`src/rtl/product_bcd_conv.sv`:
```
`default_nettype none
// ============================================================================
//  Module   : product_bcd_conv
//  Brief    : Serial double-dabble converter from a signed multiplier product
//             to sign + BCD magnitude, one bit per clock.
//  Revision : 1.0 - initial release
// ============================================================================
module product_bcd_conv #(
  parameter int N      = 32,
  parameter int DIGITS = 10
) (
  input  logic                  Clock,
  input  logic                  Reset_n,
  input  logic                  iValid,
  input  logic [N-1:0]          iProduct,
  output logic                  oReady,
  output logic                  oValid,
  output logic                  oNeg,
  output logic [4*DIGITS-1:0]   oBCD,
  output logic                  oBusy
);

  localparam int                 C_CNT_W = $clog2(N + 1);
  localparam logic [C_CNT_W-1:0] C_LAST  = C_CNT_W'(N - 1);

  typedef enum logic [1:0] {
    IDLE  = 2'd0,
    SHIFT = 2'd1,
    DONE  = 2'd2
  } state_t;

  state_t                r_state;
  state_t                w_state_next;
  logic [N-1:0]          r_mag;
  logic [4*DIGITS-1:0]   r_bcd;
  logic [C_CNT_W-1:0]    r_cnt;
  logic                  r_neg;

  logic [N-1:0]          w_mag_in;
  logic [4*DIGITS-1:0]   w_adj;
  logic [4*DIGITS-1:0]   w_bcd_shift;
  logic                  w_last;

  // Two's-complement negate; the most negative value maps to 2^(N-1) unsigned.
  assign w_mag_in = iProduct[N-1] ? (~iProduct + {{(N-1){1'b0}}, 1'b1}) : iProduct;
  assign w_last   = (r_cnt == C_LAST);

  for (genvar d = 0; d < DIGITS; d++) begin : g_digit
    logic [3:0] w_dig;
    assign w_dig           = r_bcd[4*d +: 4];
    assign w_adj[4*d +: 4] = (w_dig >= 4'd5) ? (w_dig + 4'd3) : w_dig;
  end

  assign w_bcd_shift = (w_adj << 1) | {{(4*DIGITS-1){1'b0}}, r_mag[N-1]};

  always_ff @(posedge Clock or negedge Reset_n) begin
    if (!Reset_n) begin
      r_state <= IDLE;
    end else begin
      r_state <= w_state_next;
    end
  end

  always_comb begin
    w_state_next = r_state;
    oReady       = 1'b0;
    oBusy        = 1'b0;
    oValid       = 1'b0;
    case (r_state)
      IDLE: begin
        oReady = 1'b1;
        if (iValid) begin
          w_state_next = SHIFT;
        end
      end
      SHIFT: begin
        oBusy = 1'b1;
        if (w_last) begin
          w_state_next = DONE;
        end
      end
      DONE: begin
        oValid       = 1'b1;
        w_state_next = IDLE;
      end
      default: begin
        w_state_next = IDLE;
      end
    endcase
  end

  // Published result is only loaded on the final iteration, so it holds
  // the previous conversion throughout IDLE and SHIFT.
  always_ff @(posedge Clock or negedge Reset_n) begin
    if (!Reset_n) begin
      r_mag <= '0;
      r_bcd <= '0;
      r_cnt <= '0;
      r_neg <= 1'b0;
      oBCD  <= '0;
      oNeg  <= 1'b0;
    end else begin
      case (r_state)
        IDLE: begin
          if (iValid) begin
            r_neg <= iProduct[N-1];
            r_mag <= w_mag_in;
            r_bcd <= '0;
            r_cnt <= '0;
          end
        end
        SHIFT: begin
          r_bcd <= w_bcd_shift;
          r_mag <= r_mag << 1;
          r_cnt <= r_cnt + 1'b1;
          if (w_last) begin
            oBCD <= w_bcd_shift;
            oNeg <= r_neg;
          end
        end
        default: begin
        end
      endcase
    end
  end

endmodule
`default_nettype wire

```
`config.mk`:
```
export PLATFORM = asap7
export DESIGN_NAME = product_bcd_conv
export DESIGN_NICKNAME = d
export VERILOG_FILES = /design/src/rtl/product_bcd_conv.sv
export SDC_FILE = /design/constraint.sdc
export NUM_CORES = 1
export LEC_CHECK = 0
export BUFFER_PORTS_ARGS = -buffer_cell BUFx2_ASAP7_75t_R
export CORE_UTILIZATION = 35
export CORNER = TC
export CTS_CLUSTER_DIAMETER = 5
export DETAILED_ROUTE_END_ITERATION = 8
export PLACE_DENSITY = 0.58
export SLEW_MARGIN = 20
export SYNTH_ARGS = -nofsm -noshare
export SYNTH_HDL_FRONTEND = slang
export SYNTH_SLANG_ARGS = --single-unit
```
`constraint.sdc`:
```
# times in ps, capacitances in fF
create_clock -name Clock -period 755 [get_ports Clock]
set_clock_uncertainty 10 [all_clocks]
set_input_delay 151 -clock Clock [delete_from_list [all_inputs] [get_ports Clock]]
set_output_delay 151 -clock Clock [all_outputs]
set_load 5 [all_outputs]
```
`asap7_excerpts/config.mk`:
```
# Excerpt of asap7/config.mk
# A value set with ?= is a default, which the design's own settings replace.
export DONT_USE_CELLS          = *x1p*_ASAP7* *xp*_ASAP7*
export DONT_USE_CELLS          += SDF* ICG*
export IO_PLACER_H             ?= M4
export IO_PLACER_V             ?= M5
export PLACE_DENSITY ?= 0.60
export MIN_ROUTING_LAYER       ?= M2
export MIN_CLK_ROUTING_LAYER   ?= M4
export MAX_ROUTING_LAYER       ?= M7
```
`asap7_excerpts/tech.lef`:
```
# Excerpt of asap7/lef/asap7_tech_1x_201209.lef
LAYER M1
  TYPE ROUTING ;
  DIRECTION VERTICAL ;
  PITCH 0.036 ;
  WIDTH 0.018 ;
END M1
LAYER M2
  TYPE ROUTING ;
  DIRECTION HORIZONTAL ;
  WIDTH 0.018 ;
  PITCH 0.045 0.036 ;
END M2
LAYER M3
  TYPE ROUTING ;
  DIRECTION VERTICAL ;
  PITCH 0.036 ;
  WIDTH 0.018 ;
END M3
LAYER M4
  TYPE ROUTING ;
  DIRECTION HORIZONTAL ;
  PITCH 0.048 ;
  WIDTH 0.024 ;
END M4
LAYER M5
  TYPE ROUTING ;
  DIRECTION VERTICAL ;
  PITCH 0.048 ;
  WIDTH 0.024 ;
END M5
LAYER M6
  TYPE ROUTING ;
  DIRECTION HORIZONTAL ;
  PITCH 0.064 ;
  WIDTH 0.032 ;
END M6
LAYER M7
  TYPE ROUTING ;
  DIRECTION VERTICAL ;
  PITCH 0.064 ;
  WIDTH 0.032 ;
  TYPE ROUTING ;
  DIRECTION VERTICAL ;
END M7
# Excerpt of asap7/lef/asap7sc7p5t_28_R_1x_220121a.lef
SITE asap7sc7p5t
  CLASS CORE ;
  SIZE 0.054 BY 0.270 ;
END asap7sc7p5t
```
`asap7_excerpts/setRC.tcl`:
```
# Excerpt of asap7/setRC.tcl
# kohm/um and fF/um, for estimates until the routed wires are extracted.
set_layer_rc -layer M2 -resistance 4.62311E-02 -capacitance 1.84542E-01
set_layer_rc -layer M3 -resistance 3.63251E-02 -capacitance 1.53955E-01
set_layer_rc -layer M4 -resistance 2.03083E-02 -capacitance 1.89434E-01
set_layer_rc -layer M5 -resistance 1.93005E-02 -capacitance 1.71593E-01
set_layer_rc -layer M6 -resistance 1.18619E-02 -capacitance 1.76146E-01
set_layer_rc -layer M7 -resistance 1.25311E-02 -capacitance 1.47030E-01
set_wire_rc -signal -resistance 3.23151E-02 -capacitance 1.73323E-01
set_wire_rc -clock -resistance 5.13971E-02 -capacitance 1.44549E-01
```
`asap7_excerpts/cells.lib`:
```
/* Parts of the Liberty data used for synthesis and timing (excerpt, values as in the source). It
   holds, for a selection of cell families, the type with the most total area after synthesis (run
   1). Some cells of the worst setup path after layout (run 1) are included. Delay tables are given
   for some arcs of that path, cut to the rows and columns near its slews and loads. Further tables
   are examples, with their first few index points only. Units and nominal conditions, the same in
   each file, are given once. Everything else is left out. */
/* asap7/lib/NLDM/asap7sc7p5t_AO_RVT_TT_nldm_211120.lib.gz */
library (asap7sc7p5t_AO_RVT_TT_nldm_211120) {
  delay_model : table_lookup;
  capacitive_load_unit (1,ff);
  leakage_power_unit : "1pW";
  time_unit : "1ps";
  voltage_unit : "1V";
  nom_temperature : 25;
  nom_voltage : 0.7;
  operating_conditions (PVT_0P7V_25C) {
    process : 1;
    temperature : 25;
    voltage : 0.7;
  }
  power_lut_template (power_template_7x7_x1) {
    variable_1 : input_transition_time;
    variable_2 : total_output_net_capacitance;
  }
  cell (AO21x1_ASAP7_75t_R) {
    area : 0.08748;
    leakage_power () {
      value : 121.333;
    }
    pin (Y) {
      direction : output;
      function : "(A1 * A2) + (B)";
      max_capacitance : 46.08;
      internal_power () {
        related_pin : "B";
        when : "(!A1 * !A2)";
        rise_power (power_template_7x7_x1) {
          index_1 ("5, 10, 20");
          index_2 ("0.72, 1.44");
          values ( \
            "0.101072, 0.105126", \
            "0.096912, 0.100737", \
            "0.092836, 0.0960597" \
          );
        }
      }
    }
    pin (A1) {
      direction : input;
      capacitance : 0.556025;
      rise_capacitance : 0.556025;
      fall_capacitance : 0.547479;
    }
    pin (A2) {
      direction : input;
      capacitance : 0.57002;
      rise_capacitance : 0.57002;
      fall_capacitance : 0.56961;
    }
    pin (B) {
      direction : input;
      capacitance : 0.570737;
      rise_capacitance : 0.56451;
      fall_capacitance : 0.570737;
    }
  }
}
/* asap7/lib/NLDM/asap7sc7p5t_INVBUF_RVT_TT_nldm_220122.lib.gz */
library (asap7sc7p5t_INVBUF_RVT_TT_nldm_211120) {
  lu_table_template (delay_template_7x7_x1) {
    variable_1 : input_net_transition;
    variable_2 : total_output_net_capacitance;
  }
  cell (BUFx2_ASAP7_75t_R) {
    area : 0.0729;
    pin (Y) {
      direction : output;
      function : "A";
      max_capacitance : 92.16;
      timing () {
        related_pin : "A";
        timing_sense : positive_unate;
        timing_type : combinational;
        cell_fall (delay_template_7x7_x1) {
          index_1 ("40, 80, 160");
          index_2 ("1.44, 2.88, 5.76");
          values ( \
            "30.2713, 33.4216, 38.7057", \
            "39.1506, 42.5447, 48.1008", \
            "51.4428, 55.2048, 61.1634" \
          );
        }
      }
    }
    pin (A) {
      direction : input;
      capacitance : 0.534279;
      rise_capacitance : 0.534279;
      fall_capacitance : 0.53423;
    }
  }
  cell (BUFx3_ASAP7_75t_R) {
    area : 0.08748;
    pin (Y) {
      direction : output;
      function : "A";
      max_capacitance : 92.16;
      timing () {
        related_pin : "A";
        timing_sense : positive_unate;
        timing_type : combinational;
        cell_rise (delay_template_7x7_x1) {
          index_1 ("20, 40, 80");
          index_2 ("46.08, 92.16");
          values ( \
            "80.6707, 141.619", \
            "85.9752, 146.954", \
            "93.3083, 154.336" \
          );
        }
      }
    }
    pin (A) {
      direction : input;
      capacitance : 0.62959;
      rise_capacitance : 0.62959;
      fall_capacitance : 0.629566;
    }
  }
  cell (INVx1_ASAP7_75t_R) {
    area : 0.04374;
    leakage_power () {
      value : 51.1588;
    }
    pin (Y) {
      direction : output;
      function : "!A";
      max_capacitance : 46.08;
      timing () {
        related_pin : "A";
        timing_sense : negative_unate;
        timing_type : combinational;
        cell_fall (delay_template_7x7_x1) {
          index_1 ("20, 40, 80, 160, 320");
          index_2 ("1.44, 2.88, 5.76, 11.52, 23.04");
          values ( \
            "13.3743, 18.4017, 27.697, 46.399, 83.5346", \
            "17.8226, 24.5832, 35.049, 53.655, 90.7296", \
            "23.7179, 33.1966, 47.1425, 68.0362, 105.158", \
            "31.2389, 44.3655, 63.7283, 92.1292, 134.491", \
            "40.4989, 58.5851, 85.3283, 124.678, 182.428" \
          );
        }
      }
    }
    pin (A) {
      direction : input;
      capacitance : 0.619928;
      rise_capacitance : 0.619928;
      fall_capacitance : 0.619647;
    }
  }
}
/* asap7/lib/NLDM/asap7sc7p5t_OA_RVT_TT_nldm_211120.lib.gz */
library (asap7sc7p5t_OA_RVT_TT_nldm_211120) {
  cell (OAI22x1_ASAP7_75t_R) {
    area : 0.1458;
    leakage_power () {
      value : 175.944;
    }
    pin (Y) {
      direction : output;
      function : "(!A1 * !A2) + (!B1 * !B2)";
      max_capacitance : 46.08;
    }
    pin (A1) {
      direction : input;
      capacitance : 1.07027;
      rise_capacitance : 1.05422;
      fall_capacitance : 1.07027;
    }
    pin (A2) {
      direction : input;
      capacitance : 1.2082;
      rise_capacitance : 1.2082;
      fall_capacitance : 1.20629;
    }
    pin (B1) {
      direction : input;
      capacitance : 0.978748;
      rise_capacitance : 0.977069;
      fall_capacitance : 0.978748;
    }
    pin (B2) {
      direction : input;
      capacitance : 1.12179;
      rise_capacitance : 1.12179;
      fall_capacitance : 1.1063;
    }
  }
}
/* asap7/lib/NLDM/asap7sc7p5t_SEQ_RVT_TT_nldm_220123.lib */
library (asap7sc7p5t_SEQ_RVT_TT_nldm_220123) {
  lu_table_template (delay_template_7x7) {
    variable_1 : input_net_transition;
    variable_2 : total_output_net_capacitance;
  }
  power_lut_template (passive_power_template_7x1) {
    variable_1 : input_transition_time;
  }
  cell (DFFASRHQNx1_ASAP7_75t_R) {
    area : 0.37908;
    leakage_power () {
      value : 288.555;
    }
    pin (QN) {
      direction : output;
      function : "IQN";
      max_capacitance : 46.08;
      timing () {
        related_pin : "CLK";
        timing_sense : non_unate;
        timing_type : rising_edge;
        cell_rise (delay_template_7x7) {
          index_1 ("5, 10, 20");
          index_2 ("1.44, 2.88, 5.76");
          values ( \
            "56.4726, 65.0016, 79.1087", \
            "58.1956, 66.7304, 80.8384", \
            "61.5683, 70.0939, 84.197" \
          );
        }
      }
    }
    pin (CLK) {
      direction : input;
      capacitance : 0.462899;
      rise_capacitance : 0.462899;
      fall_capacitance : 0.461096;
      internal_power () {
        when : "(!D * !RESETN * !SETN * !QN)";
        rise_power (passive_power_template_7x1) {
          index_1 ("5, 10");
          values ( \
            "0.267014, 0.264108" \
          );
        }
      }
    }
    pin (D) {
      direction : input;
      capacitance : 0.561679;
      rise_capacitance : 0.561679;
      fall_capacitance : 0.558755;
    }
    pin (RESETN) {
      direction : input;
      capacitance : 0.73979;
      rise_capacitance : 0.73979;
      fall_capacitance : 0.737324;
    }
    pin (SETN) {
      direction : input;
      capacitance : 1.07945;
      rise_capacitance : 1.07724;
      fall_capacitance : 1.07945;
    }
    ff (IQN,IQNN) {
      clear : "!SETN";
      clocked_on : "CLK";
      next_state : "!D";
      preset : "!RESETN";
    }
  }
}
/* asap7/lib/NLDM/asap7sc7p5t_SIMPLE_RVT_TT_nldm_211120.lib.gz */
library (asap7sc7p5t_SIMPLE_RVT_TT_nldm_211120) {
  lu_table_template (delay_template_7x7_x1) {
    variable_1 : input_net_transition;
    variable_2 : total_output_net_capacitance;
  }
  cell (NAND2x1_ASAP7_75t_R) {
    area : 0.08748;
    leakage_power () {
      value : 91.2355;
    }
    pin (Y) {
      direction : output;
      function : "(!A) + (!B)";
      max_capacitance : 46.08;
      timing () {
        related_pin : "B";
        timing_sense : negative_unate;
        timing_type : combinational;
        cell_rise (delay_template_7x7_x1) {
          index_1 ("80, 160, 320");
          index_2 ("0.72, 1.44");
          values ( \
            "24.1527, 30.6965", \
            "33.4962, 42.2914", \
            "47.5216, 58.9688" \
          );
        }
      }
    }
    pin (A) {
      direction : input;
      capacitance : 0.990183;
      rise_capacitance : 0.990183;
      fall_capacitance : 0.953971;
    }
    pin (B) {
      direction : input;
      capacitance : 0.990331;
      rise_capacitance : 0.988843;
      fall_capacitance : 0.990331;
    }
  }
}
```
**Word-level counts from Yosys, hierarchy flattened**

Cells that the tools add are included.

- Word-level logic and storage cells: 65
- Bits in registers: 122
- Bits of input ports: 35
- Output and inout bits: 44

- Add/subtract/negate cells: 12
- $lt $le $gt $ge: 10
- Bitwise operators: 2
- Equal/unequal tests: 5
- Reduce and logical (&&, ||, !) cells: 6
- Mux-type cells: 23

Operators by type and width:

| kind | count |
|---|---|
| case mux 40 bit (2 select lines) | 1 |
| 2-to-1 mux 32 bit | 2 |
| case mux 32 bit (2 select lines) | 1 |
| greater-or-equal comparator 4 x 3 -> 1 bit, second input constant | 10 |
| 2-to-1 mux 40 bit | 1 |
| OR 40 x 1 -> 40 bit | 1 |
| adder 4 x 2 -> 4 bit, second input constant | 9 |
| 2-to-1 mux 4 bit | 9 |
| adder 32 x 1 -> 32 bit, second input constant | 1 |
| inverter 32 bit | 1 |
| case mux 6 bit (2 select lines) | 1 |
| AND reduction 2 bit | 4 |
| adder 6 x 1 -> 6 bit, second input constant | 1 |
| equality test 6 x 5 -> 1 bit, second input constant | 1 |
| 2-to-1 mux 6 bit | 1 |
| 2-to-1 mux 2 bit | 2 |
| != test 2 bit, second input constant | 2 |
| case mux 2 bit (2 select lines) | 1 |
| adder 3 x 2 -> 3 bit, second input constant | 1 |
| 2-to-1 mux 1 bit | 3 |
| 2-to-1 mux 3 bit | 1 |
| equality test 2 x 1 -> 1 bit, second input constant | 1 |
| equality test 2 bit, second input constant | 1 |
| zero test 2 bit | 1 |
| nonzero test 2 bit | 1 |

**Depth between registers and ports, before layout**

Gate-level depths: netlist (run 1).

- Depth in word-level cells: 5
- Gate-level depth with buffers: 8
- Mapped depth without buffers: 6

**Worst setup path after synthesis (run 1)**

OpenSTA, ideal clock, no wires.

- Kind: input to register
- From: input port iProduct[11]
- To: register r_mag[31]
- Library setup time: 22.4 ps
- Stages on the path: 6
- Data required time: 722.6 ps
- Arrival time: 366.8 ps
- Path buffers: 1
- Setup slack: 355.8 ps
- Cell sequence: OR4x1 > OR5x1 > BUFx3 > OR5x1 > OR4x1 > NAND2x1

- Cells in the longest elaborated chain, start to end: 5

RTL lines:

| what | line | source |
|---|---|---|
| from (decl) | 15 | `input logic [N-1:0] iProduct,` |
| inverter 32 bit | 45 | `assign w_mag_in = iProduct[N-1] ? (~iProduct + {{(N-1){1'b0}}, 1'b1}) : iProduct;` |
| adder 32 x 1 -> 32 bit | 45 |  |
| 2-to-1 mux 32 bit | 45 |  |
| 2-to-1 mux 32 bit | 105 | `if (iValid) begin` |
| case mux 32 bit (2 select lines) | 103 | `case (r_state)` |
| to (signal assigned) | 107 | `r_mag <= w_mag_in;` |
| to (signal assigned) | 114 | `r_mag <= r_mag << 1;` |
| to (decl) | 34 | `logic [N-1:0] r_mag;` |

No other way between the ends. The select of a mux whose other input is x is not followed.
A chain may end at the register's enable or synchronous reset.

**Final worst setup path (run 1)**

- From: register r_state[0]
- To: output port oBusy

- Cells in the longest elaborated chain, start to end: 2

RTL lines:

| what | line | source |
|---|---|---|
| from (decl) | 32 | `state_t r_state;` |
| from (signal assigned) | 60 | `r_state <= w_state_next;` |
| equality test 2 x 1 -> 1 bit | 69 | `case (r_state)` |
| 2-to-1 mux 1 bit | 69 |  |
| to (decl) | 20 | `output logic oBusy` |

No other way between the ends.

**Use of the excerpt's cells after synthesis (run 1)**

Cells by type:

| cell type | count | area (sq um) |
|---|---|---|
| DFFASRHQNx1 | 122 | 46.248 |
| AO21x1 | 65 | 5.686 |
| OAI22x1 | 37 | 5.395 |
| INVx1 | 96 | 4.199 |
| NAND2x1 | 48 | 4.199 |
| BUFx2 | 35 | 2.552 |
| BUFx3 | 5 | 0.437 |
| types not in the excerpt (25) | 280 | 31.566 |
| total | 688 | 100.281 |

**Worst setup path after layout (run 1), arc by arc**

Loads are pin plus wire capacitance. Wire resistance can move a delay away from a plain table lookup.

- Kind: register to output
- Clock arrival at the launching flip-flop: 87.1 ps

Arcs:

| cell type | arc | edge in and out | wire delay to the input (ps) | input slew (ps) | load capacitance (fF) | cell delay (ps) |
|---|---|---|---|---|---|---|
| DFFASRHQNx1 | CLK->QN | rise->rise | 0.0 | 14.5 | 3.15 | 69.5 |
| INVx1 | A->Y | rise->fall | 0.2 | 42.1 | 17.39 | 71.2 |
| NAND2x1 | B->Y | fall->rise | 2.7 | 130.1 | 1.30 | 36.4 |
| BUFx3 | A->Y | rise->rise | 0.1 | 39.5 | 66.63 | 105.9 |
| INVx1 | A->Y | rise->fall | 6.2 | 218.2 | 1.78 | 38.1 |
| BUFx2 | A->Y | fall->fall | 0.2 | 49.7 | 5.14 | 39.6 |

- Arrival time: 457.5 ps
- Data required time: 594.0 ps
- Setup slack: 136.5 ps

==> impl_metrics.csv, run 1 <==
group,metric,value,unit
timing,grt_setup_unrepaired,"false",
global_routing,grt.overflow.total,0,
clock_network,cts_setup_buffers,0,
synthesis,synthSimpleGateAreaFrac,14.3,%
cells_and_area,area_growth_syn_to_layout,18.8,%
place,portBuffers,78,
routing,ant_nets,0,
die,die_w,18.9,um
synthesis,synth-seq-cells,122,
hold_path,hold_depth,1,
timing,final_max_slew_viol_count,0,
die,start_util,35.6,%
global_routing,grt_max_degree,123,
routing,wl_per_cell,1.96,um
synthesis,netlist_instances,688,
clock_network,cts_tree,"done",
job,drv_cap,0,
pwr,power,1.06,mW
synthesis,synth_top_area_share,46.1,%
timing,holdWs,46.3,ps
clock_network,cts_buffer_depth,2,
global_routing,grtUsageTotal,6.83,%
clock_network,cts_resized,0,
synthesis,ys_types,32,
synthesis,synth.most_common_cell,"DFFASRHQNx1",
cells_and_area,fill_cells,1453,
pwr,leakagePower,79.8,nW
clock_network,clock_latency,89,ps
routing,route.vias.total,7052,
die,die-area,358,um^2
worst_setup_path,worst-setup-path-type,"flop to output pin",
place,gp_congestion,0.517,
timing,fmaxAchievable,1620,MHz
synthesis,synthTopCellsByCount,"DFFASRHQNx1, INVx1, AO21x1, OA21x2, NAND2x1",
routing,drt_iter0_drc,215,
clock_network,htreeDepth,4,
worst_setup_path,cp_max_fo,57,
timing,finalHoldViolations,0,
die,io_pins,79,
synthesis,syn_area,100,um^2
status,outcome,"complete, no violations",
synthesis,ys_seq_area_share,46.1,%
worst_setup_path,worstSetupEndpointType,"output pin",
synthesis,synth_comb_area_leader,"compound AO/OA/AOI/OAI gates",
worst_setup_path,reg2reg_depth,6,
clock_network,cts_buffers,17,
cells_and_area,fin_nets,911,
hold_path,worstHoldPathType,"flop to flop",
synthesis,synth.area.top_cells,"DFFASRHQNx1, AO21x1, OAI22x1",
synthesis,async_flop_share,100,%
die,core_area,282,um^2
global_routing,grt_pass1_vias,6209,
die,num_rows,62,
cells_and_area,layout-drive-gt1-share,28.9,%
timing,setup_viol,0,
pwr,ir_drop,3250,uV
synthesis,synth_area_leader_cell,"DFFASRHQNx1",
worst_setup_path,crit_arrival,458,ps
die,fp.dieH,18.9,um
routing,post-route-drc-count,0,
timing,fin_crit,619,ps
timing,min_period_over_period,81.9,%
timing,max_slew.worst_pin.slew,223,ps
synthesis,synthXorXnorAreaFrac,5.60,%
timing,finalSetupTns,0,ps
synthesis,yosys_warnings,1,
synthesis,synth-compound-area-share,26.6,%
worst_setup_path,cp.required,594,ps
cells_and_area,diodes,0,
routing,dr.pass1.iters,4,
routing,routed_wl,1.98,mm
synthesis,syn_area_per_cell,0.146,um^2
synthesis,synth_fa_ha_area_share,0,%
global_routing,grt_pass1_wl,3.18,mm
clock_network,cts_hold_buf,0,
routing,avgViaCountPerCell,6.96,
synthesis,synth_flop_cell,"DFFASRHQNx1",
timing,relSlewSlack,30.4,%
clock_network,path_clk_slew,14,ps
worst_setup_path,crit_path_start_kind,"flop",
place,dp_hpwl,1.32,mm
pwr,power_density,8920,nW/um^2
clock_network,cts_num_sinks,122,
clock_network,root_buffer,"BUFx4",
==> registers in the layout, summed over array words and instances (netlist names) <==
signal   cells
oBCD        40
r_bcd       40
r_mag       32
r_cnt        6
r_state      2
oNeg         1
r_neg        1
==> routing by layer <==
metal / vias to the layer above / wire length [um] / GRT usage, % / share of wire, %
M4: 54 / 155 / 2.12 / 7.8
M3: 351 / 954 / 13.1 / 48
M7: - / 0 / 0 / 0
M6: 0 / 0 / 0 / 0
M2: 3998 / 824 / 16.5 / 42
M5: 0 / 47 / 1.90 / 2.4
M1: 2649 / - / - / -
==> worst max-delay path, cell delays in order (launching register included) <==
cell and delay [ps]:
DFFASRHQNx1 69, INVx1 71, NAND2x1 36, BUFx3 106
INVx1 38, BUFx2 40
==> metrics by stage <==
step	instance area [um^2]	util (%)	instances	setup slack, ps
after floorplan	106	-	809	356
after global routing	119	42.2	1013	111
after detailed placement	113	40.0	977	208
final	119	42.2	1013	136
after CTS	118	41.9	1009	135
after global placement	112	39.8	974	218
==> where the power goes <==
group          internal, mW  switching [mW]
clock network         0.128          0.0830
registers             0.284          0.0745
logic                 0.234           0.259
==> logic make-up (layout without fill, tap and decap cells) <==
group | after synthesis | after routing
DFF | 122 | 122
buffers and inverters | 138 | 218
xor gates and xnor gates | 35 | 35
other | 1 | 122
AOI/OAI and AO/OA | 234 | 234
and+or+nand+nor | 158 | 158
==> layout by cell type (no fill, tap or decap), types with 2 or more instances in the layout <==
cell	instances
AO21x1	65
DFFASRHQNx1	122
AND3x1	25
TIEHIx1	122
OA21x2	50
INVx1	96
INVx3	2
AO32x1	26
XOR2x2	15
OA211x2	11
INVx4	3
AOI211x1	3
BUFx2	80
OA31x2	6
BUFx3	4
AND2x2	12
BUFx10	24
OR2x2	18
OR4x1	19
OAI21x1	9
OR3x1	28
OR5x1	4
BUFx6f	3
NAND2x1	48
AND4x1	2
AOI21x1	22
OAI22x1	37
OA22x2	2
XNOR2x2	20
==> final cells by class <==
| cell class | count | area, um^2 | share of cell area [%] |
|---|---|---|---|
| clock buffer | 25 | 4.61 | 3.87 |
| clock inverter | 7 | 0.627 | 0.526 |
| inverter | 97 | 4.26 | 3.57 |
| multi-input combinational | 427 | 46.6 | 39.2 |
| sequential | 122 | 46.2 | 38.8 |
| tap | 124 | 3.62 | 3.04 |
| tie | 122 | 5.34 | 4.48 |
| timing repair buffer | 89 | 7.77 | 6.53 |
==> final timing paths <==
check,from,to,slack [ps]
setup / recovery,r_state[0],oBusy,136
hold / removal,r_mag[2],r_mag[2],46
setup reg to reg,r_state[0],oBCD[15],203
hold reg to reg,r_mag[2],r_mag[2],46
max in group asynchronous,Reset_n,r_cnt[5],569
min in group asynchronous,Reset_n,oBCD[10],67
(Power assumes the default switching activity.)
==> inputs of run 2 (changes only) <==
clock period = 575 ps   (was 755 ps; I/O delays follow)
==> impl_metrics.csv, run 2 (synthesis results as in run 1) <==
group,metric,value,unit
clock_network,cts_setup_buffers,0,
worst_setup_path,crit_family,"buffers and inverters",
timing,grt_setup_unrepaired,"false",
worst_setup_path,cpMostUsedCell,"INVx1",
routing,wl_per_cell,1.97,um
place,portBuffers,78,
die,die_w,18.9,um
worst_setup_path,crit_path_start_kind,"flop",
routing,avgViaCountPerCell,6.88,
pwr,pwr-share-comb,46.5,%
global_routing,grt.overflow.total,0,
pwr,swShare,39.8,%
pwr,ir_drop,4330,uV
routing,wl_m4,151,um
hold_path,worstHoldPathType,"flop to flop",
die,die-area,358,um^2
cells_and_area,diodes,0,
global_routing,grt_max_degree,123,
clock_network,cts_resized,0,
worst_setup_path,cp_max_fo,17,
pwr,power_density,11700,nW/um^2
global_routing,grt_pass1_vias,6404,
routing,drt_iter0_drc,182,
pwr,leakagePower,78.9,nW
place,gp_congestion,0.525,
clock_network,cts_buffer_depth,2,
worst_setup_path,critPathSlowestCell,"DFFASRHQNx1",
worst_setup_path,worst-setup-path-type,"flop to output pin",
pwr,internal_power,0.834,mW
timing,worst_slack,133,ps
clock_network,clock_latency,84,ps
worst_setup_path,worstSetupEndpointType,"output pin",
place,dp_hpwl,1.33,mm
place,placed_area,113,um^2
routing,routed_wl,1.99,mm
die,start_util,35.6,%
worst_setup_path,cp_num_buf_inv,3,
timing,fmaxAchievable,2260,MHz
cells_and_area,fin_nets,911,
cells_and_area,fill_cells,1434,
job,drv_cap,0,
cells_and_area,reg.largest.list,"oBCD x40, r_bcd x40, r_mag x32",
routing,ant_nets,0,
cells_and_area,final_cell_mix,"DFFASRHQNx1, TIEHIx1, INVx1",
global_routing,grtUsageTotal,6.99,%
status,outcome,"complete, no violations",
routing,m2Wirelength,821,um
die,fp.dieH,18.9,um
timing,setup_viol,0,
worst_setup_path,crit_chain,"INVx1 > NAND2x1 > INVx1 > BUFx2",
cells_and_area,area_growth_syn_to_layout,18.5,%
timing,finalHoldViolations,0,
global_routing,grt_pass1_wl,3.25,mm
worst_setup_path,crit_arrival,317,ps
pwr,switching_power,0.552,mW
clock_network,cts_num_sinks,122,
timing,finalSetupTns,0,ps
place,post-place-ws,176,ps
clock_network,cts_tree,"done",
die,core_area,282,um^2
pwr,seqPwrFrac,33.9,%
worst_setup_path,slowest_delay,74,ps
routing,wl_m3,979,um
routing,route.vias.total,6966,
cells_and_area,layout-drive-gt1-share,28.9,%
routing,dr.pass1.iters,4,
timing,max_slew.worst_pin.slew,237,ps
cells_and_area,fin_area,119,um^2
timing,final_max_slew_viol_count,0,
timing,min_period_over_period,76.8,%
die,io_pins,79,
clock_network,cts_buffers,17,
clock_network,cts_hold_buf,0,
routing,post-route-drc-count,0,
clock_network,root_buffer,"BUFx4",
die,num_rows,62,
worst_setup_path,cp.required,450,ps
clock_network,htreeDepth,4,
timing,fin_crit,442,ps
timing,relSlewSlack,25.8,%
clock_network,path_clk_slew,16,ps
pwr,clkPwrFrac,19.7,%
run 2: per-stage QoR:
stage,cells,utilization (%),hold slack (ps),total power [mW]
5_1_grt,1013,42.1,44.2,1.44
4_1_cts,1011,41.8,45.9,1.39
6_report,1013,42.1,46.3,1.39
3_3_place_gp,977,39.9,45.8,1.11
3_5_place_dp,979,40.0,46.3,1.12
2_1_floorplan,809,-,44.0,1.01
run 2: layer usage:
layer  share of wire, %  GRT usage (%)
M7                    0              0
M6                    0              0
M5                  2.1           1.64
M4                  7.6           2.06
M2                   41           16.7
M3                   49           13.8
run 2: power by group through the flow:
stage | registers (mW) | logic, mW | clock network [mW]
2_1_floorplan | 0.461 | 0.553 | 0
3_3_place_gp | 0.475 | 0.640 | 0
5_1_grt | 0.478 | 0.680 | 0.283
4_1_cts | 0.470 | 0.646 | 0.275
3_5_place_dp | 0.475 | 0.644 | 0
6_report | 0.470 | 0.644 | 0.273
run 2: final cells by class:
cell class | count | area, um^2 | area share, %
tie | 122 | 5.34 | 4.49
sequential | 122 | 46.2 | 38.9
inverter | 97 | 4.26 | 3.58
timing repair buffer | 89 | 7.60 | 6.39
tap | 124 | 3.62 | 3.04
clock buffer | 21 | 4.13 | 3.47
clock inverter | 11 | 1.04 | 0.871
multi-input combinational | 427 | 46.6 | 39.2
run 2: worst paths after layout:
kind	startpoint	to	slack, ps	depth (start not counted)
setup / recovery	r_state[0]	oBusy	133	4
hold / removal	r_mag[2]	r_mag[2]	46	1
setup reg to reg	r_cnt[0]	oBCD[32]	183	6
hold reg to reg	r_mag[2]	r_mag[2]	46	1
max in group asynchronous	Reset_n	r_bcd[38]	409	4
min in group asynchronous	Reset_n	oBCD[9]	49	3
run 2: worst register-to-register path: stages, from the launching register on:
cell and delay [ps]:
DFFASRHQNx1 81, OR4x1 52, OR3x1 35, OR2x2 27
INVx2 74, AND3x1 76, AO21x1 18
==> inputs of run 3 (changes only) <==
clock period = 460 ps   (was 575 ps; I/O delays follow)
==> impl_metrics.csv, run 3 (synthesis results as in run 1) <==
group,metric,value,unit
pwr,power_density,14700,nW/um^2
place,dp_hpwl,1.42,mm
status,outcome,"complete, no violations",
routing,drt_iter0_drc,149,
global_routing,grt.overflow.total,0,
worst_setup_path,rrSetupSlack,105,ps
cells_and_area,layout-drive-gt1-share,29.2,%
hold_path,worstHoldPathType,"primary input to async pin",
worst_setup_path,crit_arrival,334,ps
pwr,swShare,39.3,%
place,dp_cells,986,
routing,routed_wl,2.05,mm
clock_network,cts_buffer_depth,2,
routing,wl_m4,153,um
routing,m2Wirelength,854,um
place,post-place-ws,85.1,ps
pwr,clkPwrFrac,20.1,%
pwr,pwr-share-comb,46.1,%
cells_and_area,fin_nets,916,
clock_network,htreeDepth,4,
cells_and_area,final_cell_mix,"DFFASRHQNx1, TIEHIx1, INVx1",
pwr,ir_drop,3810,uV
die,die-area,358,um^2
pwr,switching_power,0.684,mW
cells_and_area,reg.largest.list,"oBCD x40, r_bcd x40, r_mag x32",
routing,dr.pass1.iters,4,
job,drv_cap,0,
global_routing,grtUsageTotal,7.07,%
timing,grt_setup_unrepaired,"false",
cells_and_area,diodes,0,
clock_network,cts_buffers,17,
timing,fin_crit,436,ps
clock_network,cts_setup_buffers,0,
global_routing,grt_pass1_wl,3.29,mm
timing,finalHoldViolations,0,
clock_network,cts_hold_buf,0,
timing,holdWs,9.11,ps
worst_setup_path,r2r_end,"oBCD[20]",
timing,finalSetupTns,0,ps
clock_network,root_buffer,"BUFx4",
global_routing,grt_pass1_vias,6364,
clock_network,cts_resized,0,
worst_setup_path,crit_path_start_kind,"flop",
pwr,internal_power,1.06,mW
cells_and_area,area_growth_syn_to_layout,18.4,%
place,gp_congestion,0.531,
worst_setup_path,r2r-start,"r_cnt[0]",
routing,route.vias.total,7082,
routing,wl_per_cell,2.01,um
die,io_pins,79,
timing,max_slew.worst_pin.slew,141,ps
worst_setup_path,cp_max_fo,14,
worst_setup_path,worst-setup-path-type,"flop to output pin",
clock_network,path_clk_slew,15,ps
timing,setup_viol,0,
timing,final_max_slew_viol_count,0,
timing,worst_slack,24.4,ps
timing,min_period_over_period,94.7,%
routing,avgViaCountPerCell,6.96,
worst_setup_path,worstSetupEndpointType,"output pin",
cells_and_area,fin_cells,1017,
timing,fmaxAchievable,2300,MHz
die,core_area,282,um^2
place,portBuffers,78,
pwr,leakagePower,79.1,nW
worst_setup_path,cp.required,358,ps
clock_network,cts_tree,"done",
clock_network,clock_latency,84,ps
clock_network,cts_num_sinks,122,
timing,relSlewSlack,55.8,%
die,fp.dieH,18.9,um
pwr,seqPwrFrac,33.8,%
die,die_w,18.9,um
routing,ant_nets,0,
die,num_rows,62,
global_routing,grt_max_degree,59,
worst_setup_path,reg2reg_depth,7,
die,start_util,35.6,%
cells_and_area,fin_area,119,um^2
place,placed_area,113,um^2
routing,post-route-drc-count,0,
routing,wl_m3,998,um
## run 3: per-stage QoR
stage / utilization [%] / power (mW)
after detailed placement: 40.2 / 1.40
after CTS: 42.1 / 1.75
final: 42.1 / 1.74
after floorplan: - / 1.27
after global routing: 42.1 / 1.81
after global placement: 40.2 / 1.40
## run 3: cell type report
cell class | instances | area (um^2)
Clock buffer | 24 | 4.64
Clock inverter | 7 | 0.627
Fill cell | 1435 | 163
Inverter | 97 | 4.26
Multi-Input combinational cell | 427 | 46.6
Sequential cell | 122 | 46.2
Tap cell | 124 | 3.62
Tie cell | 122 | 5.34
Timing Repair Buffer | 94 | 7.39
## run 3: power groups by stage
stage               combinational, mW  clock, mW  sequential (mW)
finish                          0.803      0.350            0.588
global route                    0.846      0.364            0.599
CTS                             0.808      0.353            0.589
detailed placement              0.806          0            0.595
global placement                0.801          0            0.594
floorplan                       0.692          0            0.577
## run 3: worst max-delay path by stage
stage	from	end	slack, ps	cells past startpoint
6_report	r_state[1]	oBusy	24	3
5_1_grt	r_state[1]	oBusy	3	3
4_1_cts	r_state[1]	oBusy	18	3
3_5_place_dp	iProduct[2]	r_mag[28]	85	6
3_3_place_gp	iProduct[12]	r_mag[31]	85	6
2_1_floorplan	iProduct[11]	r_mag[31]	120	6
## run 3: worst max-delay path: stages (launching register included)
cell,delay (ps)
DFFASRHQNx1,93
NAND2x1,42
INVx1,62
BUFx2,51
## run 3: per-layer routing
layer  global-route usage (%)  up-vias  part of all wire (%)
M6                          0        0                     0
M5                       1.75        0                   2.0
M2                       17.0     4065                    42
M7                          0        -                     0
M3                       13.6      306                    49
M1                          -     2658                     -
M4                       2.30       53                   7.5
